### src/rtl/ccg_lut_bank_seq_if.sv
// Config, vector-in, result-out and sweep-control signals of the LUT bank.
interface ccg_lut_bank_seq_if #(
  parameter int NUM_IN  = 4,
  parameter int NUM_OUT = 15,
  parameter int OIDX_W  = (NUM_OUT > 1) ? $clog2(NUM_OUT) : 1
);
  logic                   cfg_valid;
  logic                   cfg_ready;
  logic [OIDX_W-1:0]      cfg_addr;
  logic [(1<<NUM_IN)-1:0] cfg_data;
  logic                   in_valid;
  logic                   in_ready;
  logic [NUM_IN-1:0]      in_x;
  logic                   out_valid;
  logic                   out_ready;
  logic [NUM_OUT-1:0]     out_f;
  logic [NUM_IN-1:0]      out_x;
  logic                   out_last;
  logic                   sweep_start;
  logic                   sweep_busy;
  logic                   sweep_done;

  modport master (
    output cfg_valid, cfg_addr, cfg_data, in_valid, in_x, out_ready, sweep_start,
    input  cfg_ready, in_ready, out_valid, out_f, out_x, out_last, sweep_busy, sweep_done
  );

  modport slave (
    input  cfg_valid, cfg_addr, cfg_data, in_valid, in_x, out_ready, sweep_start,
    output cfg_ready, in_ready, out_valid, out_f, out_x, out_last, sweep_busy, sweep_done
  );
endinterface

### src/rtl/ccg_lut_bank_seq.sv
// Programmable multi-output truth-table bank with exhaustive sweep mode; 2-cycle latency.
// Backpressure: out_ready low freezes both stages; in_ready and cfg_ready drop accordingly.
module ccg_lut_bank_seq #(
  parameter int NUM_IN  = 4,
  parameter int NUM_OUT = 15,
  parameter int OIDX_W  = (NUM_OUT > 1) ? $clog2(NUM_OUT) : 1
) (
  input logic               clk,
  input logic               rst,
  ccg_lut_bank_seq_if.slave bus
);
  localparam int TT_W = 1 << NUM_IN;

  typedef enum logic [1:0] {IDLE, SWEEP, DRAIN} state_t;

  typedef struct packed {
    logic [NUM_IN-1:0] x;
    logic              last;
  } s1_t;

  typedef struct packed {
    logic [NUM_OUT-1:0] f;
    logic [NUM_IN-1:0]  x;
    logic               last;
  } s2_t;

  state_t             state, state_nxt;
  logic [NUM_IN-1:0]  cnt;
  logic [TT_W-1:0]    tt [NUM_OUT];
  logic               s1_vld, s2_vld;
  s1_t                s1_dat, inj_dat;
  s2_t                s2_dat;
  logic [NUM_OUT-1:0] lut_f;
  logic               stall, pipe_empty, inj_vld, cnt_max, cfg_we;

  assign stall      = s2_vld && !bus.out_ready;
  assign pipe_empty = !s1_vld && !s2_vld;
  assign cnt_max    = (cnt == {NUM_IN{1'b1}});
  assign cfg_we     = bus.cfg_valid && bus.cfg_ready;

  always_ff @(posedge clk) begin
    if (rst) state <= IDLE;
    else     state <= state_nxt;
  end

  always_comb begin
    state_nxt = state;
    case (state)
      IDLE:    if (bus.sweep_start)     state_nxt = SWEEP;
      SWEEP:   if (!stall && cnt_max)   state_nxt = DRAIN;
      DRAIN:   if (pipe_empty)          state_nxt = IDLE;
      default:                          state_nxt = IDLE;
    endcase
  end

  // sweep_start wins over in_valid in IDLE; sweep vectors come from cnt.
  always_comb begin
    bus.cfg_ready  = 1'b0;
    bus.in_ready   = 1'b0;
    bus.sweep_done = 1'b0;
    inj_vld        = 1'b0;
    inj_dat        = '{x: bus.in_x, last: 1'b0};
    case (state)
      IDLE: begin
        bus.cfg_ready = pipe_empty;
        bus.in_ready  = !stall && !bus.sweep_start;
        inj_vld       = bus.in_valid && !stall && !bus.sweep_start;
      end
      SWEEP: begin
        inj_vld = !stall;
        inj_dat = '{x: cnt, last: cnt_max};
      end
      DRAIN:   bus.sweep_done = pipe_empty;
      default: ;
    endcase
  end

  assign bus.sweep_busy = (state != IDLE);

  always_ff @(posedge clk) begin
    if (rst)                                 cnt <= '0;
    else if (state == IDLE && bus.sweep_start) cnt <= '0;
    else if (state == SWEEP && !stall)       cnt <= cnt + 1'b1;
  end

  // Out-of-range addresses match no entry and are silently dropped.
  always_ff @(posedge clk) begin
    for (int j = 0; j < NUM_OUT; j++) begin
      if (rst)
        tt[j] <= '0;
      else if (cfg_we && bus.cfg_addr == OIDX_W'(j))
        tt[j] <= bus.cfg_data;
    end
  end

  always_comb begin
    lut_f = '0;
    for (int j = 0; j < NUM_OUT; j++) lut_f[j] = tt[j][s1_dat.x];
  end

  always_ff @(posedge clk) begin
    if (rst) begin
      s1_vld <= 1'b0;
      s2_vld <= 1'b0;
      s1_dat <= '0;
      s2_dat <= '0;
    end else if (!stall) begin
      s1_vld <= inj_vld;
      s2_vld <= s1_vld;
      if (inj_vld) s1_dat <= inj_dat;
      if (s1_vld)  s2_dat <= '{f: lut_f, x: s1_dat.x, last: s1_dat.last};
    end
  end

  assign bus.out_valid = s2_vld;
  assign bus.out_f     = s2_dat.f;
  assign bus.out_x     = s2_dat.x;
  assign bus.out_last  = s2_dat.last;
endmodule

### src/flat_wrapper.sv
// flat-port wrapper written by rule: the top's interface ports become plain ports
module ccg_lut_bank_seq_flat 
#(
  parameter int NUM_IN  = 4,
  parameter int NUM_OUT = 15,
  parameter int OIDX_W  = (NUM_OUT > 1) ? $clog2(NUM_OUT) : 1
)
  (clk, rst, bus_cfg_valid, bus_cfg_addr, bus_cfg_data, bus_in_valid, bus_in_x, bus_out_ready, bus_sweep_start, bus_cfg_ready, bus_in_ready, bus_out_valid, bus_out_f, bus_out_x, bus_out_last, bus_sweep_busy, bus_sweep_done);
  ccg_lut_bank_seq_if #(.NUM_IN(NUM_IN), .NUM_OUT(NUM_OUT), .OIDX_W(OIDX_W)) bus_i ();
  input logic clk;
  input logic rst;
  input wire logic [$bits(bus_i.cfg_valid)-1:0] bus_cfg_valid;
  input wire logic [$bits(bus_i.cfg_addr)-1:0] bus_cfg_addr;
  input wire logic [$bits(bus_i.cfg_data)-1:0] bus_cfg_data;
  input wire logic [$bits(bus_i.in_valid)-1:0] bus_in_valid;
  input wire logic [$bits(bus_i.in_x)-1:0] bus_in_x;
  input wire logic [$bits(bus_i.out_ready)-1:0] bus_out_ready;
  input wire logic [$bits(bus_i.sweep_start)-1:0] bus_sweep_start;
  output wire logic [$bits(bus_i.cfg_ready)-1:0] bus_cfg_ready;
  output wire logic [$bits(bus_i.in_ready)-1:0] bus_in_ready;
  output wire logic [$bits(bus_i.out_valid)-1:0] bus_out_valid;
  output wire logic [$bits(bus_i.out_f)-1:0] bus_out_f;
  output wire logic [$bits(bus_i.out_x)-1:0] bus_out_x;
  output wire logic [$bits(bus_i.out_last)-1:0] bus_out_last;
  output wire logic [$bits(bus_i.sweep_busy)-1:0] bus_sweep_busy;
  output wire logic [$bits(bus_i.sweep_done)-1:0] bus_sweep_done;
  assign bus_i.cfg_valid = bus_cfg_valid;
  assign bus_i.cfg_addr = bus_cfg_addr;
  assign bus_i.cfg_data = bus_cfg_data;
  assign bus_i.in_valid = bus_in_valid;
  assign bus_i.in_x = bus_in_x;
  assign bus_i.out_ready = bus_out_ready;
  assign bus_i.sweep_start = bus_sweep_start;
  assign bus_cfg_ready = bus_i.cfg_ready;
  assign bus_in_ready = bus_i.in_ready;
  assign bus_out_valid = bus_i.out_valid;
  assign bus_out_f = bus_i.out_f;
  assign bus_out_x = bus_i.out_x;
  assign bus_out_last = bus_i.out_last;
  assign bus_sweep_busy = bus_i.sweep_busy;
  assign bus_sweep_done = bus_i.sweep_done;
  ccg_lut_bank_seq #(.NUM_IN(NUM_IN), .NUM_OUT(NUM_OUT), .OIDX_W(OIDX_W)) u_core (.clk(clk), .rst(rst), .bus(bus_i));
endmodule
### config.mk
export PLATFORM = asap7
export DESIGN_NAME = ccg_lut_bank_seq_flat
export DESIGN_NICKNAME = d
export VERILOG_FILES = /design/src/rtl/ccg_lut_bank_seq_if.sv /design/src/rtl/ccg_lut_bank_seq.sv /design/src/flat_wrapper.sv
export SDC_FILE = /design/constraint.sdc
export NUM_CORES = 1
export LEC_CHECK = 0
export BUFFER_PORTS_ARGS = -buffer_cell BUFx2_ASAP7_75t_R
export CAP_MARGIN = 40
export CORE_AREA = 2.5 2.5 19.1 19.3
export CORNER = TC
export CTS_CLUSTER_DIAMETER = 40
export DETAILED_ROUTE_END_ITERATION = 10
export DIE_AREA = 0 0 21.6 21.8
export PLACE_DENSITY = 0.86
export SETUP_SLACK_MARGIN = 10.0
export SYNTH_ARGS = -nofsm -noshare
export SYNTH_HDL_FRONTEND = slang
export SYNTH_SLANG_ARGS = --single-unit
### constraint.sdc
# times in ps, capacitances in fF
create_clock -name clk -period 650 [get_ports clk]
set_input_delay 0 -clock clk [delete_from_list [all_inputs] [get_ports clk]]
set_output_delay 0 -clock clk [all_outputs]
set_load 1 [all_outputs]
## Word-level counts from Yosys, hierarchy flattened

Memory sizes are Yosys's and may differ from the RTL's.
Cells that the tools add are included.

| operators by class | value |
|---|---|
| reduce and logical (&&, ||, !) cells | 36 |
| $add $sub $neg | 1 |
| mux-type cells | 101 |
| equal/unequal tests | 20 |
| bitwise gates (word level) | 16 |
| magnitude comparators | 1 |

Operator list:

| operator | count |
|---|---|
| 16-bit 2-to-1 mux | 15 |
| 1-bit 2-to-1 mux | 65 |
| 1-bit binary-select mux with 4-bit select | 15 |
| 4-bit == test (second input constant) | 8 |
| 1-bit logical AND | 24 |
| 4-bit by 3-bit == test with 1-bit output (second input constant) | 4 |
| 1-bit bitwise OR | 15 |
| 4-bit by 2-bit == test with 1-bit output (second input constant) | 2 |
| 2-bit 2-to-1 mux | 3 |
| 2-bit case mux with 3 select lines | 1 |
| 1-bit logical NOT | 5 |
| 4-bit by 5-bit less-than comparator with 1-bit output (second input constant) | 1 |
| 5-bit 2-to-1 mux | 1 |
| 4-bit by 1-bit adder with 4-bit output (second input constant) | 1 |
| 4-bit by 1-bit == test with 1-bit output (second input constant) | 1 |
| 4-bit logical NOT | 1 |
| 2-bit by 1-bit inequality test with 1-bit output (second input constant) | 2 |
| 2-bit AND reduction | 2 |
| 3-bit AND reduction | 1 |
| 2-bit by 1-bit == test with 1-bit output (second input constant) | 1 |
| 2-bit == test (second input constant) | 1 |
| 2-bit logical NOT | 1 |
| 2-bit inequality test (second input constant) | 1 |
| 1-bit case mux with 2 select lines | 1 |
| other kinds (3) | 3 |

| storage, ports and cells | value |
|---|---|
| RAM bits | 240 |
| input port bits | 30 |
| memories kept | 1 |
| register bits | 33 |
| logic and storage cells | 185 |

Memories:

| memory | words | bits a word | read ports | clocked after memory_dff | write ports | line | text |
|---|---|---|---|---|---|---|---|
| u_core.tt | 15 | 16 | 15 | 0 | 15 | ccg_lut_bank_seq.sv:29 | `logic [TT_W-1:0] tt [NUM_OUT];` |

## Longest topological paths before layout

Gate-level depths: netlist of the first run.

| logic depth | value |
|---|---|
| word-level depth | 9 |
| depth in mapped cells | 8 |
| gate-level depth less buffers | 5 |

## Worst setup path before layout of the first run

Ideal clock, no wire load.

| path | value |
|---|---|
| path kind | register to register |
| start | register u_core.state[0] |
| end | memory u_core.tt[0][105] (netlist name) |
| library setup time | 17.9 ps |
| data required time | 632.1 ps |
| arrival | 264.1 ps |
| setup slack | 368.0 ps |
| path buffers | 3 |
| cell stages (with the launch flop) | 9 |
| cells stage by stage | DFFHQNx1 > BUFx6f > AND5x2 > AND3x1 > BUFx6f > NAND2x2 > BUFx12f > OAI21x1 > OA21x2 |

RTL lines:

| item | line | text |
|---|---|---|
| start, declared | ccg_lut_bank_seq.sv:27 | `state_t state, state_nxt;` |
| start signal, assigned | ccg_lut_bank_seq.sv:43 | `else state <= state_nxt;` |
| end, declared | ccg_lut_bank_seq.sv:29 |  |

==> results of run 1 <==
[synthesized netlist by cell type]
| library cell | instances | area [µm²] |
|---|---|---|
| DFFHQNx1 | 273 | 79.6 |
| INVx1 | 230 | 10.1 |
| AO32x1 | 202 | 23.6 |
| NAND2x1 | 125 | 10.9 |
| BUFx2 | 108 | 7.87 |
| OA211x2 | 97 | 11.3 |
| OA21x2 | 86 | 8.78 |
| AO21x1 | 45 | 3.94 |
| OAI21x1 | 45 | 5.25 |
| NOR2x1 | 38 | 3.32 |
| OR3x1 | 20 | 1.75 |
| OR4x1 | 20 | 2.04 |
| AND3x1 | 18 | 1.57 |
| BUFx3 | 14 | 1.22 |
| AOI21x1 | 9 | 1.05 |
| BUFx6f | 9 | 1.31 |
| AND4x1 | 8 | 0.816 |
| AO33x2 | 6 | 0.875 |
| AND2x2 | 5 | 0.437 |
| AND2x4 | 4 | 0.583 |
| NAND2x2 | 4 | 0.583 |
| OR2x2 | 4 | 0.350 |
| BUFx12f | 3 | 0.787 |
| AO22x1 | 2 | 0.262 |
| AND3x2 | 1 | 0.102 |
| AND5x2 | 1 | 0.292 |
| BUFx4f | 1 | 0.117 |
[layout make-up]
type / count / area (µm²)
clock buffers: 54 / 7.28
well taps: 122 / 3.56
clock inverters: 2 / 0.175
repair buffers: 181 / 14.0
flip-flops and latches: 273 / 79.6
inverters: 230 / 10.1
multi-input cells: 740 / 77.8
fillers: 1192 / 79.6
[flip-flops by register name (all words and copies together), names as in the netlist]
register and count:
u_core.bus.out_f 15, u_core.bus.out_last 1, u_core.bus.out_valid 1, u_core.bus.out_x 4, u_core.cnt 4, u_core.s1_dat 5, u_core.s1_vld 1, u_core.state 2
u_core.tt 240
[cell usage in the layout, fill, tap and decap left out, types with 2 or more instances in the layout]
cell / count
NOR2x1: 38
BUFx10: 3
AND3x1: 18
AO21x1: 45
AND2x4: 4
BUFx3: 6
BUFx4f: 6
OR2x2: 4
INVx2: 2
DFFHQNx1: 272
BUFx4: 3
AO22x1: 2
OA21x2: 86
NAND2x2: 4
AO33x2: 6
AND2x2: 5
BUFx8: 28
AOI21x1: 9
OAI21x1: 45
OR3x1: 20
AO32x1: 202
OR4x1: 20
NAND2x1: 125
OA211x2: 97
AND4x1: 8
BUFx2: 187
INVx1: 228
[routing by layer]
metal | vias to the layer above | GRT usage (%)
M2 | 7328 | 23.4
M3 | 1276 | 21.6
M1 | 5059 | -
M6 | 0 | 0
M7 | - | 0
M5 | 2 | 1.50
M4 | 122 | 3.02
[timing repair]
action                    in CTS  in global routing
hold buffers                 117                  0
hold endpoints to repair     261                  0
setup buffers                  0                  0
[power breakdown]
group	switching (µW)	internal [µW]
registers	8.50	512
logic	79.6	55.7
clock network	173	202
[final timing paths]
path                             to  depth (start not counted)  slack (ps)
setup / recovery  u_core.tt[0][103]                          5         198
hold / removal     u_core.tt[0][75]                          5           3
setup reg to reg  u_core.tt[0][103]                          5         198
hold reg to reg     u_core.tt[1][1]                          2          63
[logic make-up (layout without fill, tap and decap cells)]
| family | Yosys count | count (layout) | share of synthesized area, % |
|---|---|---|---|
| AO/OA/AOI/OAI | 492 | 492 | 30.8 |
| buffers and inverters | 365 | 467 | 12.0 |
| AND/OR/NAND/NOR | 248 | 248 | 12.7 |
| flip-flops | 273 | 273 | 44.5 |
[metrics by stage]
step,hold WS (ps),worst slack (ps),instance area [µm²],utilization (%)
after floorplan,10.4,368,179,-
after global placement,31.8,220,176,64.6
after detailed placement,33.0,217,177,64.9
after CTS,1.44,205,193,70.7
after global routing,1.03,188,193,70.7
final,3.29,198,193,70.7
[critical path: cells and delay by family, from the launching register on]
| family | cells | cell delay [ps] |
|---|---|---|
| compound gates | 1 | 49 |
| buf+inv | 1 | 20 |
| flops | 1 | 98 |
| simple gates | 3 | 269 |
==> reports/results.txt, run 1 <==
ANT nets after route: 0
Grt total ovfl: 0
Post-synthesis cell type count: 27
Slew Limit Fails: 0
Syn Inst Count: 1,378
Area delta synth->final: 7.68%
Wl on M2: 1.27 mm
Worst Path Arrival: 550 ps
Worst relative slew slack: 16.2%
Worst Setup End Kind: register
Final WL: 4.20 mm
Design Power: 1030 µW
Via count of the first global-routing pass: 11,800
Post-CTS sizing: 0
Worst min path class: in2reg
Maximum VDD drop: 5.00 mV
Worst Setup SP: u_core.s1_vld
Pin count of the biggest net entering global routing: 139
Pre-Repair DR Iteration Count: 4
Die height: 21.8 µm
Worst-Margin Slew: 268 ps
Post-layout nets: 1,487
CP required: 748 ps
Final period utilization: 69.5%
Max clock buf depth: 3
CTS tree: done
DR vias: 13,800
GP Congestion: 0.542
Root Buffer: BUFx4
Avg Inst Size Synth: 0.130 µm²
M4 wire len: 713 µm
Number of core rows: 61
Final clock skew: 8.35 ps
Die X: 21.6 µm
Fmax achieved: 2.21 GHz
Number of warnings reported in the yosys synthesis log: 2
IO Pins: 55
Worst path cell trace: AND5x2 > AND3x1 > NAND2x2 > OA21x2 > BUFx2
Final setup viols: 0
Gr usage total: 10.2%
Final worst path period need: 452 ps
Port bufs: 54
Slowest-stage cell, CP: AND3x1
First-pass GRT wire length: 6.28 mm
Yosys reg bits: 273
Area of the core: 272 µm²
Initial drt markers: 496
Post-Syn Area: 179 µm²
Top Layer Used: M6
Vias per std cell: 8.61
Drt wl/cell: 2.62 µm
Number of diodes: 0
Fin. Hold Viols: 0
Lkg Pwr: 0.178 µW
PwrDens: 5350 nW/µm²
RSZ-0062 raised after global routing: false
Status: complete, no violations
CTS Buf Count: 31
Drc violations: 0
M3 wire length: 2.12 mm
Critical Path Max Stage Delay: 107 ps
Share of post-route cells with drive strength above 1: 30.3%
Final HPWL DP: 2.23 mm
Start of the worst register-to-register path: u_core.s1_vld
Startpoint types: register
Sum Neg Setup Slack: 0 ps
Setup Crit Path Kind: reg2reg
H-tree depth: 1
Clock Pin Slew Worst Setup and Hold Paths: 16 ps
Starting Density: 65.7%
Placed cells: 1,429
# clock sinks: 273
HP Start: bus_cfg_data[11]
Max Cap Viol: 0
Synth Net Count: 1,408
Sequential share of the synthesized area: 44.5%
Worst-skew pair later-pin latency: 105 ps
Area of the die: 471 µm²
Worst-path fanout max: 28
Fin cells: 1,602
(Power assumes the default switching activity.)
==> run 2: changes to the inputs <==
- CORE_AREA: 2.5 2.5 19.1 19.3 -> 2.5 2.5 20.5 20.7
- DIE_AREA: 0 0 21.6 21.8 -> 0 0 23 23.2
- PLACE_DENSITY: 0.86 -> 0.78
- clock period: 650 -> 370 ps (I/O delays scaled with it)
==> reports/results.txt, run 2 (same netlist as run 1, synthesis figures left out) <==
Worst Setup End Kind: register
GR Util M3: 18.0% (-3.6 points)
CP required: 462 ps (-286 ps)
Final WL: 4.12 mm (-2.0%)
Number of core rows: 66 (+8.2%)
M3 wire length: 1.98 mm (-6.7%)
GP Congestion: 0.554 (+2.1%)
Max clock buf depth: 3 (unchanged)
Clock Pin Slew Worst Setup and Hold Paths: 16 ps (about the same)
Reg2reg path depth: 8 (+3)
RSZ-0062 raised after global routing: false
Area of the core: 319 µm² (+17%)
Start of the worst register-to-register path: u_core.bus.out_valid
Starting Density: 56.0% (-9.7 points)
Reg area: 79.6 µm² (unchanged)
Design Power: 1820 µW (+77%)
Worst-Margin Slew: 141 ps (-127 ps)
Worst-skew pair later-pin latency: 105 ps (about the same)
Post-layout nets: 1,505 (+1.2%)
Worst min path class: in2reg
Worst-path fanout max: 12 (-57%)
Sum Neg Setup Slack: 0 ps (unchanged)
Grt total ovfl: 0 (unchanged)
Drc violations: 0 (unchanged)
Worst path cell trace: AND5x2 > AND3x1 > BUFx6f > BUFx3 > AO32x1 > BUFx2 > OA21x2 > BUFx2
M4 Track Usage GR: 2.14% (-0.88 points)
Worst R2R End: u_core.tt[1][44]
Area of the multi-input gates: 77.8 µm² (unchanged)
Area delta synth->final: 8.88%
Final worst path period need: 348 ps (-103 ps)
Fmax achieved: 2.87 GHz (+30%)
PwrDens: 9350 nW/µm² (+75%)
Gr usage total: 8.89% (-1.4 points)
Port bufs: 54 (unchanged)
Logic pwr share: 13.3% (+0.2 points)
Largest Register: u_core.tt
Flop-to-flop setup slack: 22 ps (-177 ps)
Slew Limit Fails: 0 (unchanged)
DR vias: 13,500 (-2.3%)
CP most frequent cell: BUFx2
Max Cap Viol: 0 (unchanged)
Fin. Hold Viols: 0 (unchanged)
Final clock skew: 8.19 ps (-0.164 ps)
Gr busiest metal: M2
Dpl ws: 34.3 ps (-183 ps)
Max reg flops: 240 (unchanged)
Final period utilization: 94.1% (+25 points)
Pre-Repair DR Iteration Count: 6 (+2)
CTS Buf Count: 31 (unchanged)
HP Start: bus_cfg_data[0]
H-tree depth: 1 (unchanged)
Pin count of the biggest net entering global routing: 88 (-37%)
Wl on M2: 1.40 mm (+10%)
Hold Crit Depth: 5 (unchanged)
Status: complete, no violations
ANT nets after route: 0 (unchanged)
Lkg Pwr: 0.181 µW (+2.0%)
IO Pins: 55 (unchanged)
Clk pwr share: 36.7% (+0.3 points)
Final setup viols: 0 (unchanged)
Commonest non-fill, non-tap cell in the layout: DFFHQNx1
Area of the die: 534 µm² (+13%)
Initial drt markers: 391 (-21%)
M4 wire len: 662 µm (-7.2%)
Hold Path Sink: u_core.tt[0][48]
Critical Path Max Stage Delay: 76 ps (-31 ps)
Share of post-route cells with drive strength above 1: 31.2% (+0.88 points)
Final HPWL DP: 2.28 mm (+2.5%)
Hold-fix buffer count after cts: 118 (+0.85%)
Net Sw Power: 458 µW (+76%)
Root Buffer: BUFx4
Startpoint types: register
Critical path's top delay family: simple AND/OR/NAND/NOR gates
Filler cells: 1,548 (+30%)
Setup Crit Path Kind: reg2reg
Final worst setup slack: 21.8 ps (-177 ps)
Number of diodes: 0 (unchanged)
CTS tree: done
Die X: 23 µm (+6.5%)
Drt wl/cell: 2.53 µm (-3.7%)
First-pass GRT wire length: 6.19 mm (-1.5%)
Most frequent cells in the layout: 272 x DFFHQNx1, 228 x INVx1, 202 x AO32x1
Worst relative slew slack: 55.9% (+40 points)
Final core occ: 60.9% (-9.8 points)
M2 Use GR: 21.6% (-1.8 points)
Seq pwr share: 50.0% (-0.5 points)
# clock sinks: 273 (unchanged)
Vias per std cell: 8.26 (-4.1%)
Post-CTS sizing: 0 (unchanged)
Via count of the first global-routing pass: 11,400 (-3.2%)
WP buf/inv: 4 (+3)
Die height: 23.2 µm (+6.4%)
Worst Path Arrival: 441 ps (-109 ps)
Slowest-stage cell, CP: DFFHQNx1
Post-CTS setup buffers: 0 (unchanged)
Sw frac: 25.2% (-0.15 points)
Maximum VDD drop: 2.99 mV (-40%)
Internal: 1360 µW (+77%)
[run 2: cell count changes in the layout (fill, tap and decap cells not counted)]
cell,previous run,this run
INVx3,1,0
BUFx2,187,188
INVx5,1,0
INVx6,0,1
BUFx6f,1,5
BUFx4f,6,8
BUFx3,6,20
BUFx10,3,2
[run 2: metal layers]
metal | part of all wire (%) | up-vias
M7 | 0 | -
M6 | 0 | 0
M5 | 2.0 | 0
M4 | 16 | 100
M3 | 48 | 1090
M2 | 34 | 7180
M1 | - | 5096
[run 2: worst max-delay path by stage]
stage / startpoint / endpoint / slack, ps / cells past startpoint
2_1_floorplan: u_core.state[0] / u_core.tt[0][105] / 88 / 8
3_5_place_dp: u_core.bus.out_valid / u_core.tt[1][105] / 34 / 6
4_1_cts: u_core.bus.out_valid / u_core.tt[1][44] / 25 / 8
5_1_grt: u_core.bus.out_valid / u_core.tt[1][44] / 13 / 8
3_3_place_gp: u_core.s1_dat[2] / u_core.bus.out_f[6] / 41 / 5
6_report: u_core.bus.out_valid / u_core.tt[1][44] / 22 / 8
[run 2: power by group through the flow]
stage                     Sequential (µW)  Clock [µW]  Combinational [µW]
after floorplan                       936           0                 186
after global placement                938           0                 218
after detailed placement              938           0                 219
after CTS                             909         669                 238
after global routing                  908         696                 252
final                                 909         668                 242
[run 2: stage by stage]
stage                     hold slack (ps)  area (µm²)  std cells
after global placement               38.4         178       1455
after floorplan                      10.4         179       1378
after detailed placement             38.9         178       1455
after global routing               0.0259         195       1631
final                                4.32         195       1631
after CTS                           0.510         194       1630
[run 2: cell type report]
class                   instances  area share, %
well taps                     132           1.98
multi-input cells             740           40.0
clock inverters                 1         0.0599
repair buffers                199           8.04
clock buffers                  56           3.86
flip-flops and latches        273           40.9
inverters                     230           5.18
[run 2: worst register-to-register path: stages (launching register included)]
cell      delay [ps]
DFFHQNx1          76
AND5x2            59
AND3x1            54
BUFx6f            34
BUFx3             30
AO32x1            26
BUFx2             18
OA21x2            20
BUFx2             18
